--- config.mk ---
export PLATFORM = ihp-sg13g2
export DESIGN_NAME = btb_port_sched
export DESIGN_NICKNAME = d
export VERILOG_FILES = /design/src/rtl/btb_pkg.sv /design/src/rtl/btb_upd_fifo.sv /design/src/rtl/btb_port_sched.sv
export SDC_FILE = /design/constraint.sdc
export NUM_CORES = 1
export LEC_CHECK = 0
export BUFFER_PORTS_ARGS = -buffer_cell sg13g2_buf_4
export CAP_MARGIN = 20
export CORE_MARGIN = 20
export CORE_UTILIZATION = 25
export CTS_CLUSTER_SIZE = 5
export DETAILED_ROUTE_END_ITERATION = 10
export GPL_ROUTABILITY_DRIVEN = 0
export GPL_TIMING_DRIVEN = 1
export HOLD_SLACK_MARGIN = 0.1
export PLACE_DENSITY = 0.38
export SYNTH_ARGS = -nofsm -noshare
export SYNTH_HDL_FRONTEND = slang
export SYNTH_SLANG_ARGS = --single-unit
--- constraint.sdc ---
create_clock -name clk_i -period 2.2 [get_ports clk_i]
set_clock_uncertainty 0.05 [all_clocks]
set_input_delay 0.44 -clock clk_i [delete_from_list [all_inputs] [get_ports clk_i]]
set_output_delay 0.44 -clock clk_i [all_outputs]
set_load 0.01 [all_outputs]
--- src/rtl/btb_pkg.sv ---
// Shared types for the BTB port scheduler: default index width, tag width,
// table entry layout, queued update record and scheduler state.
package btb_pkg;

    localparam int IDX_W_DEF = 6;
    localparam int TAG_W     = 30 - IDX_W_DEF;

    // One BTB table entry as stored in the array.
    typedef struct packed {
        logic             valid;
        logic             taken;
        logic [TAG_W-1:0] tag;
        logic [31:0]      target;
    } btb_entry_t;

    // One resolved-branch update waiting for the table port.
    typedef struct packed {
        logic [31:0] pc;
        logic [31:0] target;
        logic        taken;
    } upd_req_t;

    typedef enum logic {
        CLEAR,
        RUN
    } state_t;

endpackage

--- src/rtl/btb_upd_fifo.sv ---
// Index-coalescing update queue. A push whose table index matches a resident
// entry (other than a head that is leaving this cycle) overwrites that entry
// in place; otherwise it appends. Full/empty use one extra pointer bit.
module btb_upd_fifo
    import btb_pkg::*;
#(
    parameter int IDX_W  = IDX_W_DEF,
    parameter int QDEPTH = 4
) (
    input  logic     clk_i,
    input  logic     rst_i,
    input  logic     clear,
    input  logic     push,
    input  upd_req_t push_data,
    input  logic     pop,
    output upd_req_t head,
    output logic     full,
    output logic     empty,
    output logic     coalesce
);

    localparam int PTR_W = $clog2(QDEPTH);

    logic [PTR_W:0]   wr_ptr;
    logic [PTR_W:0]   rd_ptr;
    logic [PTR_W:0]   count;
    logic [PTR_W-1:0] rd_slot;
    logic [PTR_W-1:0] wr_slot;
    logic [PTR_W-1:0] hit_slot;
    logic             hit;
    upd_req_t         mem [QDEPTH];

    assign rd_slot  = rd_ptr[PTR_W-1:0];
    assign wr_slot  = wr_ptr[PTR_W-1:0];
    assign count    = wr_ptr - rd_ptr;
    assign empty    = (wr_ptr == rd_ptr);
    assign full     = (count == (PTR_W+1)'(QDEPTH));
    assign head     = mem[rd_slot];
    assign coalesce = push && hit;

    // Find a resident entry with the pushed index that is not being popped.
    always_comb begin
        // NOTE: every combinational output gets a default first so no path leaves it unassigned (no latch).
        hit      = 1'b0;
        hit_slot = '0;
        for (int i = 0; i < QDEPTH; i++) begin
            if (({1'b0, PTR_W'(i) - rd_slot} < count) &&
                (mem[i].pc[IDX_W+1:2] == push_data.pc[IDX_W+1:2]) &&
                !(pop && (PTR_W'(i) == rd_slot))) begin
                hit      = 1'b1;
                hit_slot = PTR_W'(i);
            end
        end
    end

    // Entry storage: overwrite the matching slot or fill the tail slot.
    // NOTE: storage has no reset; which slots are live is defined by the pointers alone.
    always_ff @(posedge clk_i) begin
        if (push) begin
            mem[hit ? hit_slot : wr_slot] <= push_data;
        end
    end

    // Pointer update; clear (flush) wins over a same-cycle push or pop.
    always_ff @(posedge clk_i) begin
        // NOTE: sequential state uses non-blocking assignments so every register samples pre-edge values.
        if (rst_i || clear) begin
            wr_ptr <= '0;
            rd_ptr <= '0;
        end else begin
            if (push && !hit) wr_ptr <= wr_ptr + (PTR_W+1)'(1);
            if (pop)          rd_ptr <= rd_ptr + (PTR_W+1)'(1);
        end
    end

endmodule

--- src/rtl/btb_port_sched.sv ---
// Single-port BTB scheduler: clear sweep after reset/flush, then per-cycle
// arbitration between fetch lookups and queued branch updates with a
// starvation limit on lookups. Optional counters under BTB_SCHED_STATS_EN.
module btb_port_sched
    import btb_pkg::*;
#(
    parameter int IDX_W      = IDX_W_DEF,
    parameter int QDEPTH     = 4,
    parameter int STARVE_MAX = 8
) (
    input  logic              clk_i,
    input  logic              rst_i,
    input  logic              flush_i,
    input  logic              lkp_req_i,
    input  logic [31:0]       lkp_pc_i,
    output logic              lkp_gnt_o,
    output logic              lkp_rvalid_o,
    input  logic              upd_valid_i,
    input  logic [31:0]       upd_pc_i,
    input  logic [31:0]       upd_target_i,
    input  logic              upd_taken_i,
    output logic              upd_ready_o,
    output logic              busy_o,
    output logic              tbl_en_o,
    output logic              tbl_we_o,
    output logic [IDX_W-1:0]  tbl_addr_o,
    output logic [63-IDX_W:0] tbl_wdata_o
`ifdef BTB_SCHED_STATS_EN
    ,
    output logic [31:0]       wr_cnt_o,
    output logic [31:0]       stall_cnt_o,
    output logic [31:0]       coal_cnt_o
`endif
);

    localparam int            SW         = $clog2(STARVE_MAX + 1);
    localparam logic [SW-1:0] STARVE_LIM = SW'(STARVE_MAX);

    state_t           state, next_state;
    logic [IDX_W-1:0] sweep, next_sweep;
    logic [SW-1:0]    starve;
    logic             gnt_dly;
    logic             push, pop;
    logic             q_full, q_empty, q_coalesce;
    upd_req_t         q_head, upd_req;

    assign upd_req = '{pc: upd_pc_i, target: upd_target_i, taken: upd_taken_i};
    assign push    = upd_valid_i && upd_ready_o;

    btb_upd_fifo #(
        .IDX_W  (IDX_W),
        .QDEPTH (QDEPTH)
    ) u_fifo (
        .clk_i     (clk_i),
        .rst_i     (rst_i),
        .clear     (flush_i),
        .push      (push),
        .push_data (upd_req),
        .pop       (pop),
        .head      (q_head),
        .full      (q_full),
        .empty     (q_empty),
        .coalesce  (q_coalesce)
    );

    // Next state, sweep address and port arbitration; reset forces outputs low.
    always_comb begin
        next_state  = state;
        next_sweep  = sweep;
        pop         = 1'b0;
        lkp_gnt_o   = 1'b0;
        upd_ready_o = 1'b0;
        busy_o      = 1'b0;
        tbl_en_o    = 1'b0;
        tbl_we_o    = 1'b0;
        tbl_addr_o  = '0;
        tbl_wdata_o = '0;
        case (state)
            CLEAR: begin
                busy_o     = 1'b1;
                tbl_en_o   = 1'b1;
                tbl_we_o   = 1'b1;
                tbl_addr_o = sweep;
                if (flush_i) begin
                    next_sweep = '0;
                end else if (sweep == '1) begin
                    next_state = RUN;
                    next_sweep = '0;
                end else begin
                    next_sweep = sweep + IDX_W'(1);
                end
            end
            RUN: begin
                upd_ready_o = !q_full;
                if (lkp_req_i && (starve < STARVE_LIM)) begin
                    tbl_en_o   = 1'b1;
                    tbl_addr_o = lkp_pc_i[IDX_W+1:2];
                    lkp_gnt_o  = 1'b1;
                end else if (!q_empty) begin
                    tbl_en_o    = 1'b1;
                    tbl_we_o    = 1'b1;
                    tbl_addr_o  = q_head.pc[IDX_W+1:2];
                    tbl_wdata_o = {1'b1, q_head.taken, q_head.pc[31:IDX_W+2], q_head.target};
                    pop         = 1'b1;
                end
                if (flush_i) begin
                    next_state = CLEAR;
                    next_sweep = '0;
                end
            end
            default: next_state = CLEAR;
        endcase
        if (rst_i) begin
            pop         = 1'b0;
            lkp_gnt_o   = 1'b0;
            upd_ready_o = 1'b0;
            busy_o      = 1'b0;
            tbl_en_o    = 1'b0;
            tbl_we_o    = 1'b0;
            tbl_addr_o  = '0;
            tbl_wdata_o = '0;
        end
    end

    // State, sweep counter, starvation counter and read-valid delay.
    always_ff @(posedge clk_i) begin
        if (rst_i) begin
            state   <= CLEAR;
            sweep   <= '0;
            starve  <= '0;
            gnt_dly <= 1'b0;
        end else begin
            state   <= next_state;
            sweep   <= next_sweep;
            gnt_dly <= lkp_gnt_o;
            if (flush_i || pop || q_empty || (state == CLEAR)) begin
                starve <= '0;
            end else if (lkp_gnt_o && (starve < STARVE_LIM)) begin
                starve <= starve + SW'(1);
            end
        end
    end

    assign lkp_rvalid_o = gnt_dly && !rst_i;

`ifdef BTB_SCHED_STATS_EN
    logic [31:0] wr_cnt, stall_cnt, coal_cnt;

    // Event counters; only reset clears them, they wrap naturally.
    always_ff @(posedge clk_i) begin
        if (rst_i) begin
            wr_cnt    <= '0;
            stall_cnt <= '0;
            coal_cnt  <= '0;
        end else begin
            if (pop)                     wr_cnt    <= wr_cnt + 32'd1;
            if (lkp_req_i && !lkp_gnt_o) stall_cnt <= stall_cnt + 32'd1;
            if (q_coalesce && !flush_i)  coal_cnt  <= coal_cnt + 32'd1;
        end
    end

    assign wr_cnt_o    = rst_i ? '0 : wr_cnt;
    assign stall_cnt_o = rst_i ? '0 : stall_cnt;
    assign coal_cnt_o  = rst_i ? '0 : coal_cnt;
`endif

endmodule

Word-level counts from Yosys, hierarchy flattened
Memories as Yosys holds them, arrays and structs flattened. A register that Yosys moved wholly into a read port is not among the register bits. Index checks and enable logic that the tools add are counted. Widths: inputs -> output; s select.

Word-level logic and storage cells: 107. Input port bits: 102. Flip-flop bits (word level): 18. Bits in writable memories: 260. Output and inout bits: 70. Memories kept: 1.

$add $sub $neg: 9. Bitwise logic cells: 1. Order comparisons: 5. Reduce and logical (&&, ||, !) cells: 30. Equality and inequality tests: 11. Mux-type cells: 44.

Memory list: u_fifo.mem (words 4, width 65, read ports 5, clocked after memory_dff 1, write ports 1, line btb_upd_fifo.sv:31) `upd_req_t mem [QDEPTH];`.

Operators with widths (count): $mux 58 (4); $mux 6 (6); $eq 6x6->1 (4); $mux 1 (24); $pmux 6 s2 (2); $logic_and 1x1->1 (17); $lt 2x3->1 (4); $mux 2 (5); $logic_not 1->1 (7); $add 3x1->3 const B (2); $add 6x1->6 const B (1); $eq 6x6->1 const B (1); $pmux 1 s2 (3); $add 4x1->4 const B (1); $eq 2x2->1 const A (2); $logic_or 1x1->1 (4); $lt 4x4->1 const B (1); $sub 1x2->2 const A (2); $sub 2x2->2 const A (2); $eq 3x3->1 (1); $eq 3x3->1 const B (1); $sub 3x3->3 (1); $eq 1x2->1 const A (1); $logic_not 2->1 (1); 3 further kinds (3).

Depth between registers and ports, before layout
Gate-level depths: netlist (run 1).

Depth in word-level cells: 14. Gate-level depth with buffers: 13.

By module
From an unflattened synthesis (run 1), not the netlist that was laid out.

Cells, all modules: 912. Area, all modules: 24452.6 um2.

By module, submodules not included: btb_upd_fifo (seq. area each 13129.0 um2, instances 1, cells an instance 755, area an instance 22551.1 um2); btb_port_sched (seq. area each 587.9 um2, instances 1, cells an instance 157, area an instance 1901.5 um2).

Worst setup path after synthesis (run 1)
OpenSTA, ideal clock, no wires.

Kind: input port to flip-flop. Start: input port upd_pc_i[7]. End: memory u_fifo.mem[0][36] (netlist name). Arrival time: 1872 ps. Setup slack: 160 ps. Stages on the path: 12. Setup time: 118 ps. Path buffers: 4. Path through: buf_4 xnor2_1 nand4_1 nor4_2 a221oi_1 or2_1 buf_4 a22oi_1 nand4_1 buf_8 buf_16 mux2_1.

Word-level cells in the longest chain between the ends: 8. Elaborated cells between the ends (all ways): 20. Those cells by class: eq/ne: 4; mux: 8; reduce/logical: 8.

RTL lines: start, declared (line btb_port_sched.sv:19) `input logic [31:0] upd_pc_i,`; $eq 6x6->1 (line btb_upd_fifo.sv:48) `(mem[i].pc[IDX_W+1:2] == push_data.pc[IDX_W+1:2]) &&`; $logic_and 1x1->1 (line btb_upd_fifo.sv:47) `if (({1'b0, PTR_W'(i) - rd_slot} < count) &&`; $logic_and 1x1->1 (line btb_upd_fifo.sv:48); $mux 1 (4 in a row) (line btb_upd_fifo.sv:47); $mux 2 * (line btb_upd_fifo.sv:60) `mem[hit ? hit_slot : wr_slot] <= push_data;`; end, declared (line btb_upd_fifo.sv:31).

Every way passes the cells marked *; elsewhere a longest branch is shown, timed or not.

Final worst setup path (run 1)
Start: register u_fifo.wr_ptr[2]. End: memory u_fifo.mem[2][6] (netlist name).

Word-level cells in the longest chain between the ends: 13. Elaborated cells between the ends (all ways): 41. Those cells by class: add/sub: 1; order compare: 4; eq/ne: 2; mux: 16; reduce/logical: 18.

RTL lines: start, declared (line btb_upd_fifo.sv:24) `logic [PTR_W:0] wr_ptr;`; start signal, assigned (line btb_upd_fifo.sv:71) `if (push && !hit) wr_ptr <= wr_ptr + (PTR_W+1)'(1);`; branches (longest 13 deep; another with $sub 3x3->3).

Several ways; the timed one is not identified.

==> results of run 1 <==
per-stage QoR:
| stage | cell area, sq um | worst slack [ns] | power [mW] | hold slack (ns) |
|---|---|---|---|---|
| 6_report | 31900 | 0.144 | 13.1 | 0.233 |
| 5_1_grt | 31900 | -0.0163 | 13.4 | 0.242 |
| 4_1_cts | 31700 | 0.00205 | 13.2 | 0.236 |
| 3_5_place_dp | 28600 | -0.187 | 6.96 | 0.230 |
| 3_3_place_gp | 28600 | -0.183 | 6.96 | 0.227 |
| 2_1_floorplan | 25900 | 0.160 | 6.84 | 0.207 |
cell type report:
class | count | area share
inverters | 5 | 0.000854
clock buffers | 66 | 0.0932
tie cells | 272 | 0.0619
flip-flops and latches | 272 | 0.418
multi-input cells | 552 | 0.294
repair buffers | 293 | 0.131
where the power goes:
group	internal, mW	switching (mW)	total, mW
clock	4.31	1.83	6.14
combinational	0.0821	0.122	0.204
sequential	6.71	0.00124	6.71
registers in the layout (all words and copies together), names as in the netlist, named ones only:
signal / cells
u_fifo.rd_ptr: 3
u_fifo.wr_ptr: 3
state: 1
starve: 4
gnt_dly: 1
u_fifo.mem: 252
sweep: 6
final timing paths:
check | startpoint | to
worst max register to register | u_fifo.wr_ptr[2] | u_fifo.mem[2][6]
worst min-delay path | starve[0] | starve[0]
worst min register to register | starve[0] | starve[0]
worst max-delay path | u_fifo.wr_ptr[2] | u_fifo.mem[2][6]
cell families (layout without fill, tap and decap cells):
family,count (synthesis),after routing
multiplexers,316,316
XOR/XNOR,38,38
AO/OA/AOI/OAI,31,31
flip-flops,272,272
AND/OR/NAND/NOR,167,167
buffers and inverters,76,364
other,1,272
per-layer routing:
metal,vias to the layer above,track usage,part of all wire,wire length (um)
Metal1,4405,-,-,-
Metal2,3581,0.117,0.51,24300
Metal3,30,0.0929,0.49,23500
Metal4,2,0,0.0043,209
Metal5,-,0,0.00033,16
cell usage in the layout, fill, tap and decap left out, drive strengths merged:
master  count
nand2b      4
nand3b      5
dfrbpq    272
a22oi      10
nor2       32
mux2      253
tiehi     272
inv         5
a221oi      4
buf       359
xnor2      21
nor3        5
nor4        5
xor2       17
nand4       7
nand2      22
a21oi       8
nand3       9
and2       64
o21ai       6
or2         6
mux4       63
nor2b       8
a21o        3
critical path, delay by kind of cell (launching register included):
kind	cells	cell delay [ns]
simple gates	2	0.27
xor+xnor	1	0.13
flops	1	0.22
compound gates	3	0.32
mux	1	0.13
buf+inv	8	0.81
timing repair:
item                                    CTS  global route
pin swaps                                 1            11
setup buffers                             2            17
gates resized for setup                   5            17
endpoints found under the setup margin   53           295
gates cloned                              0             0
==> flow_results.org, run 1 <==
** Clock tree
- No sink is reached through more buffers than the 3 on the longest clock path.
- Clock latency on the worst-skew pair :: 0.29 ns
- Buffers inserted to repair hold after CTS numbered 0.
- Clock-pin slew was measured on the worst setup and hold paths at 0.02 ns.
- TritonCTS clock tree :: done
- CTS saw 272 sinks.
- Buffers inserted during clock tree synthesis total 64.
- Level count of the clock H-tree :: 3
- In this run the clock root is driven by a sg13g2_buf_16.

** Final layout
- The finished layout holds 1460 standard cells, fillers aside.
- At the end of the flow, the number of nets in the layout was 1562.
- The repair_antennas step left the layout with diodes totalling 0.
- The multi-input combinational cells in the finished layout cover a total of 0.00939 sq mm.
- Area delta synth->final :: 33.4%
- In the final layout, flip-flops and latches occupy 0.0133 sq mm.
- The filler cells instantiated in the layout total 5930.
- Share of cells above drive strength 1 :: 0.209
- Once layout is complete, the utilization of the core stands at 0.337.

** Floorplanning
- Die area :: 0.122 sq mm
- Height of the die :: 349 um
- In this run the count of I/O pins placed on the die edge is 172.
- For this floorplan the total number of well-tap instances is 0.
- The core region is 0.0945 sq mm.
- Row generation in the floorplan step produced 81 rows.
- Initial Util :: 0.253
- Horiz. Die Dim :: 349 um

** Power and ir drop
- Worst supply voltage drop on vdd :: 0.00538 V
- LEAKAGE :: 4150 nW
- For this design the ratio of total power to cell area is 410 mW/mm^2.

** STA
- Max-fanout violation count :: 0
- For this run, the top clock speed supported by timing is 0.486 GHz.
- The max-slew violation count came to 0.
- Hold violation total from the final report :: 0
- Setup violations remaining at the end of the flow were counted as 0.
- For the pin with the worst max-slew slack, the measured transition is 0.358 ns.
- Of the available clock period, the critical path in the final layout requires 0.934.
- Setup TNS :: 0 ns
- The worst path in the final design needs a cycle of 2.06 ns, including I/O delays and setup.
- In this run the tightest slew margin relative to its limit is 0.857.

** Detailed routing
- DRC marker count from the first detailed-route iteration :: 227
- Once detail routing completed, the nets flagged for antenna violations numbered 0.
- Total via count after detailed routing :: 8018
- After detailed routing, the total wire length is 48.0 mm.
- Initial DRT Pass Iterations :: 4
- After detailed routing, the average wire length per cell comes to 32.9 um.
- In the routed layout, each cell is associated on average with a via count of 5.49.
- Detailed-route DRC error count :: 0

** Critical path
- Critical setup path kind :: reg2reg
- Maximum fanout encountered on the critical timing path :: 7
- CP Data Arrival Time :: 2.17 ns
- Worst-case register-to-register setup slack :: 0.14 ns
- STA classifies the critical path endpoint as a flop.
- Worst path required time :: 2.32 ns
- CP max-delay cell :: sg13g2_dfrbpq_1
- Cell chain of the critical path :: xnor2_1, buf_2, buf_1, nand3_1, buf_1, a22oi_1, o21ai_1, buf_2, o21ai_1, nand3_1, buf_4, buf_16, buf_8, buf_16, mux2_1
- For the worst flop-to-flop path, the logic depth is 15.
- STA classifies the critical path startpoint as a flop.
- Max incr delay on CP :: 0.22 ns

** Synth
- After synthesis the cells add up to 0.0239 sq mm.
- Counting distinct cell types in the post-synthesis netlist gives 31.
- The share of synthesized area in the top cell type comes to 0.558.
- Post-Synthesis Mean Instance Area :: 26.5 sq um
- The most used flip-flop cell after synthesis is sg13g2_dfrbpq_1.
- Gate Count Post-Synth :: 901
- By area, the combinational part of the netlist is dominated by multiplexers.
- Count of warnings emitted by yosys :: 1
- After synthesis, the cell types taking the most area are sg13g2_dfrbpq_1 (56%), sg13g2_mux2_1 (19%), sg13g2_mux4_1 (10%).
- Simple-Gate Fraction of Synth Area :: 0.0622
- Post-synthesis compound-gate area fraction :: 0.0139
- Synthesized-area fraction occupied by xor and xnor cells :: 0.0231
- sg13g2_dfrbpq_1 is the most common cell in the netlist.
- Largest area contributor in the netlist :: sg13g2_dfrbpq_1
- Share of the yosys chip area belonging to registers :: 0.558
- #FFs+latches synth :: 272
- In the synthesized netlist, the cells that appear most often are sg13g2_dfrbpq_1 (272), sg13g2_mux2_1 (249), sg13g2_and2_1 (64), sg13g2_mux4_1 (63), sg13g2_nor2_1 (32).
- Share of synthesized area spent on multiplexers :: 0.293

** Global routing
- Total routing usage reported by global routing :: 0.0520
- Number of global-route vias before repair :: 9269
- Initial antenna violation count :: 0
- Global-route wire length before repair :: 71.2 mm
- Global routing finished with a remaining overflow of 0.
- Pin count of the biggest net entering global routing :: 9

** Outcome
- Run status :: finished, final reports clean

** Worst hold path
- The worst hold path belongs to the class reg2reg.
- Counting instances, the worst hold path has a depth of 1.

** Place
- Counting tap cells, the placed design contains a total of 1376 instances.
- The count of buffers added on input and output ports is 143.
- Post-detailed-placement half-perimeter wirelength :: 36.0 mm

** Flow run
- Max-cap viol count :: 0
No activity file was read; power rests on OpenSTA's default activity.
==> run 2, diff against run 1 <==
- CELL_PAD_IN_SITES_DETAIL_PLACEMENT: not set -> 1
- CELL_PAD_IN_SITES_GLOBAL_PLACEMENT: not set -> 1
- PLACE_DENSITY: 0.38 -> 0.43
==> flow_results.org, run 2 (same netlist as run 1, synthesis figures left out) <==
** Flow run
- Max-cap viol count :: 0 (unchanged)

** Final layout
- Area taken by flip-flops and latches :: 0.0133 sq mm (about the same)
- The non-filler instance count after layout was 1463 (+0.21%).
- Net count, final :: 1565 (+0.19%)
- In the final layout, the registers with the most flip-flops are u_fifo.mem (252), sweep (6), starve (4).
- Max FFs per register :: 252 (unchanged)
- Largest Register :: u_fifo.mem
- Post-route design area :: 0.0316 sq mm (-0.93%)
- Number of inserted diodes :: 0 (unchanged)
- The share of post-route cells with drive strength above 1 was 0.212 (+0.00299).
- Area delta synth->final :: 32.2%
- Commonest cells after routing, fill and taps aside :: sg13g2_tiehi (272), sg13g2_dfrbpq_1 (266), sg13g2_mux2_1 (249), sg13g2_buf_4 (162), sg13g2_buf_1 (69)
- Most frequent standard cell in the layout excluding fill and tap cells :: sg13g2_tiehi
- Total area of multi-input combinational cells :: 0.00938 sq mm (about the same)
- Fillcell total :: 6276 (+5.8%)
- The final core utilization is 0.334 (-0.00315).

** Floorplanning
- Taps Inserted :: 0 (unchanged)
- Initial Util :: 0.253 (unchanged)
- The die extent in x came to 349 um (unchanged).
- Die area :: 0.122 sq mm (unchanged)
- Top-level I/O count :: 172 (unchanged)
- Std-Cell Core Area :: 0.0945 sq mm (unchanged)
- The count of standard-cell rows was 81 (unchanged).
- Height of the die :: 349 um (unchanged)

** STA
- Hold violation total from the final report :: 0 (unchanged)
- Setup violation total in the final timing report :: 0 (unchanged)
- Max-fanout violation count :: 0 (unchanged)
- Slew HR :: 0.867 (+0.00921)
- Clock period minus final worst setup slack :: 2.07 ns (+0.0132 ns)
- The final cycle utilization of the critical path was 0.940 (+0.00599).
- The max-slew violation count came to 0 (unchanged).
- Highest achievable clock rate :: 0.483 GHz (-0.64%)
- Worst-margin pin slew :: 0.335 ns (-0.0231 ns)

** Place
- The count of placed standard cells including taps came to 1382 (+0.44%).
- The placed wire-length estimate is 37.8 mm (+5.0%).
- Port buffer count :: 143 (unchanged)
- The total placed instance area was 0.0284 sq mm (-0.73%).

** Detailed routing
- Total via count after detailed routing :: 8047 (+0.36%)
- The via density per instance is 5.50 (+0.16%).
- DRC marker count from the first detailed-route iteration :: 219 (-3.5%)
- The post-route DRC violation count came to 0 (unchanged).
- Final WL :: 50.2 mm (+4.5%)
- The wire length per cell after detailed routing came to 34.3 um (+4.3%).
- Antenna viol nets, final :: 0 (unchanged)
- Initial DRT Pass Iterations :: 4 (unchanged)

** Global routing
- The number of antenna violations at the first check in global routing is 0 (unchanged).
- Number of global-route vias before repair :: 9597 (+3.5%)
- Pin count of the biggest net entering global routing :: 9 (unchanged)
- Grt ovf :: 0 (unchanged)
- Total routing usage reported by global routing :: 0.0546 (+0.00254)
- Global-route wire length before repair :: 74.7 mm (+4.9%)

** Clock tree
- Clock sink count :: 272 (unchanged)
- The depth of the CTS H-tree came to 3 (unchanged).
- TritonCTS built the clock tree.
- Number of buffers on the longest clock path :: 3 (unchanged)
- The clock latency of the later-clocked register in the worst-skew pair is 0.29 ns (about the same).
- The cell sitting at the root of the clock tree is a sg13g2_buf_16.
- The register clock-pin slew on the reported worst setup and hold paths is 0.02 ns (about the same).
- Number of buffers created by CTS :: 64 (unchanged)

** Outcome
- The run finished with clean final reports.

** Critical path
- The worst register-to-register path begins at u_fifo.wr_ptr[2].
- The logic depth of the worst register-to-register path is 13 (-2).
- Worst path required time :: 2.32 ns (about the same)
- The critical path in this run is classified as in2reg.
- Crit. Startpoint :: upd_pc_i[4]
- Startpoint type of the worst setup path :: primary input
- STA classifies the critical path endpoint as a flop.
- CP Data Arrival Time :: 2.19 ns (+0.02 ns)
- The biggest fanout along the worst timing path is 6 (-1).

** Worst hold path
- The startpoint identified for the worst hold timing path is starve[0].
- The worst hold path belongs to the class reg2reg.
- Number of cells on the worst hold path :: 1 (unchanged)

** Power and ir drop
- The power density over cell area was 413 mW/mm^2 (+0.97%).
- LEAKAGE :: 4070 nW (-2.1%)
- The worst vdd rail ir drop is 0.00550 V (+2.2%).
- Final total power :: 13.1 mW (about the same)
[run 2: final cells by class]
| class | count | area share |
|---|---|---|
| flip-flops and latches | 272 | 0.422 |
| multi-input cells | 552 | 0.297 |
| repair buffers | 296 | 0.123 |
| clock buffers | 66 | 0.0941 |
| tie cells | 272 | 0.0625 |
| inverters | 5 | 0.000862 |
[run 2: worst paths after layout]
kind | endpoint | slack [ns]
min reg2reg | starve[0] | 0.23
max | u_fifo.mem[0][42] | 0.13
min | starve[0] | 0.23
max reg2reg | u_fifo.mem[0][42] | 0.18
[run 2: per-stage QoR]
step,setup WS [ns],setup TNS [ns],hold WS (ns)
global placement,-0.338,-34.55,0.229
global route,-0.0139,-0.0203,0.244
detailed placement,-0.319,-35.10,0.231
finish,0.131,0,0.232
CTS,0.00113,0,0.238
floorplan,0.160,0,0.207
[run 2: power by group]
group / total (mW) / switching [mW] / internal (mW)
registers: 6.71 / 0.00115 / 6.71
clock network: 6.15 / 1.83 / 4.31
logic: 0.203 / 0.122 / 0.0807
[run 2: per-layer routing]
metal   global-route usage  routed length [um]
Metal5                   0                   0
Metal4                   0                 201
Metal2               0.122               25100
Metal3              0.0980               25000
[run 2: critical path, stage by stage]
cell	delay [ns]
sg13g2_buf_4	0.09
sg13g2_xnor2_1	0.11
sg13g2_nand4_1	0.17
sg13g2_nor4_2	0.16
sg13g2_buf_2	0.12
sg13g2_buf_1	0.09
sg13g2_a221oi_1	0.07
sg13g2_a21o_1	0.13
sg13g2_a22oi_1	0.14
sg13g2_nand4_1	0.20
sg13g2_buf_1	0.11
sg13g2_buf_2	0.11
sg13g2_buf_4	0.12
sg13g2_mux2_1	0.14
[run 2: timing repair]
| item | 4_1_cts | 5_1_grt |
|---|---|---|
| setup buffers | 6 | 11 |
| gates cloned | 0 | 0 |
| pin swaps | 4 | 13 |
| hold buffers | 0 | 0 |
| endpoints found under the setup margin | 175 | 303 |
| gates resized for setup | 2 | 17 |
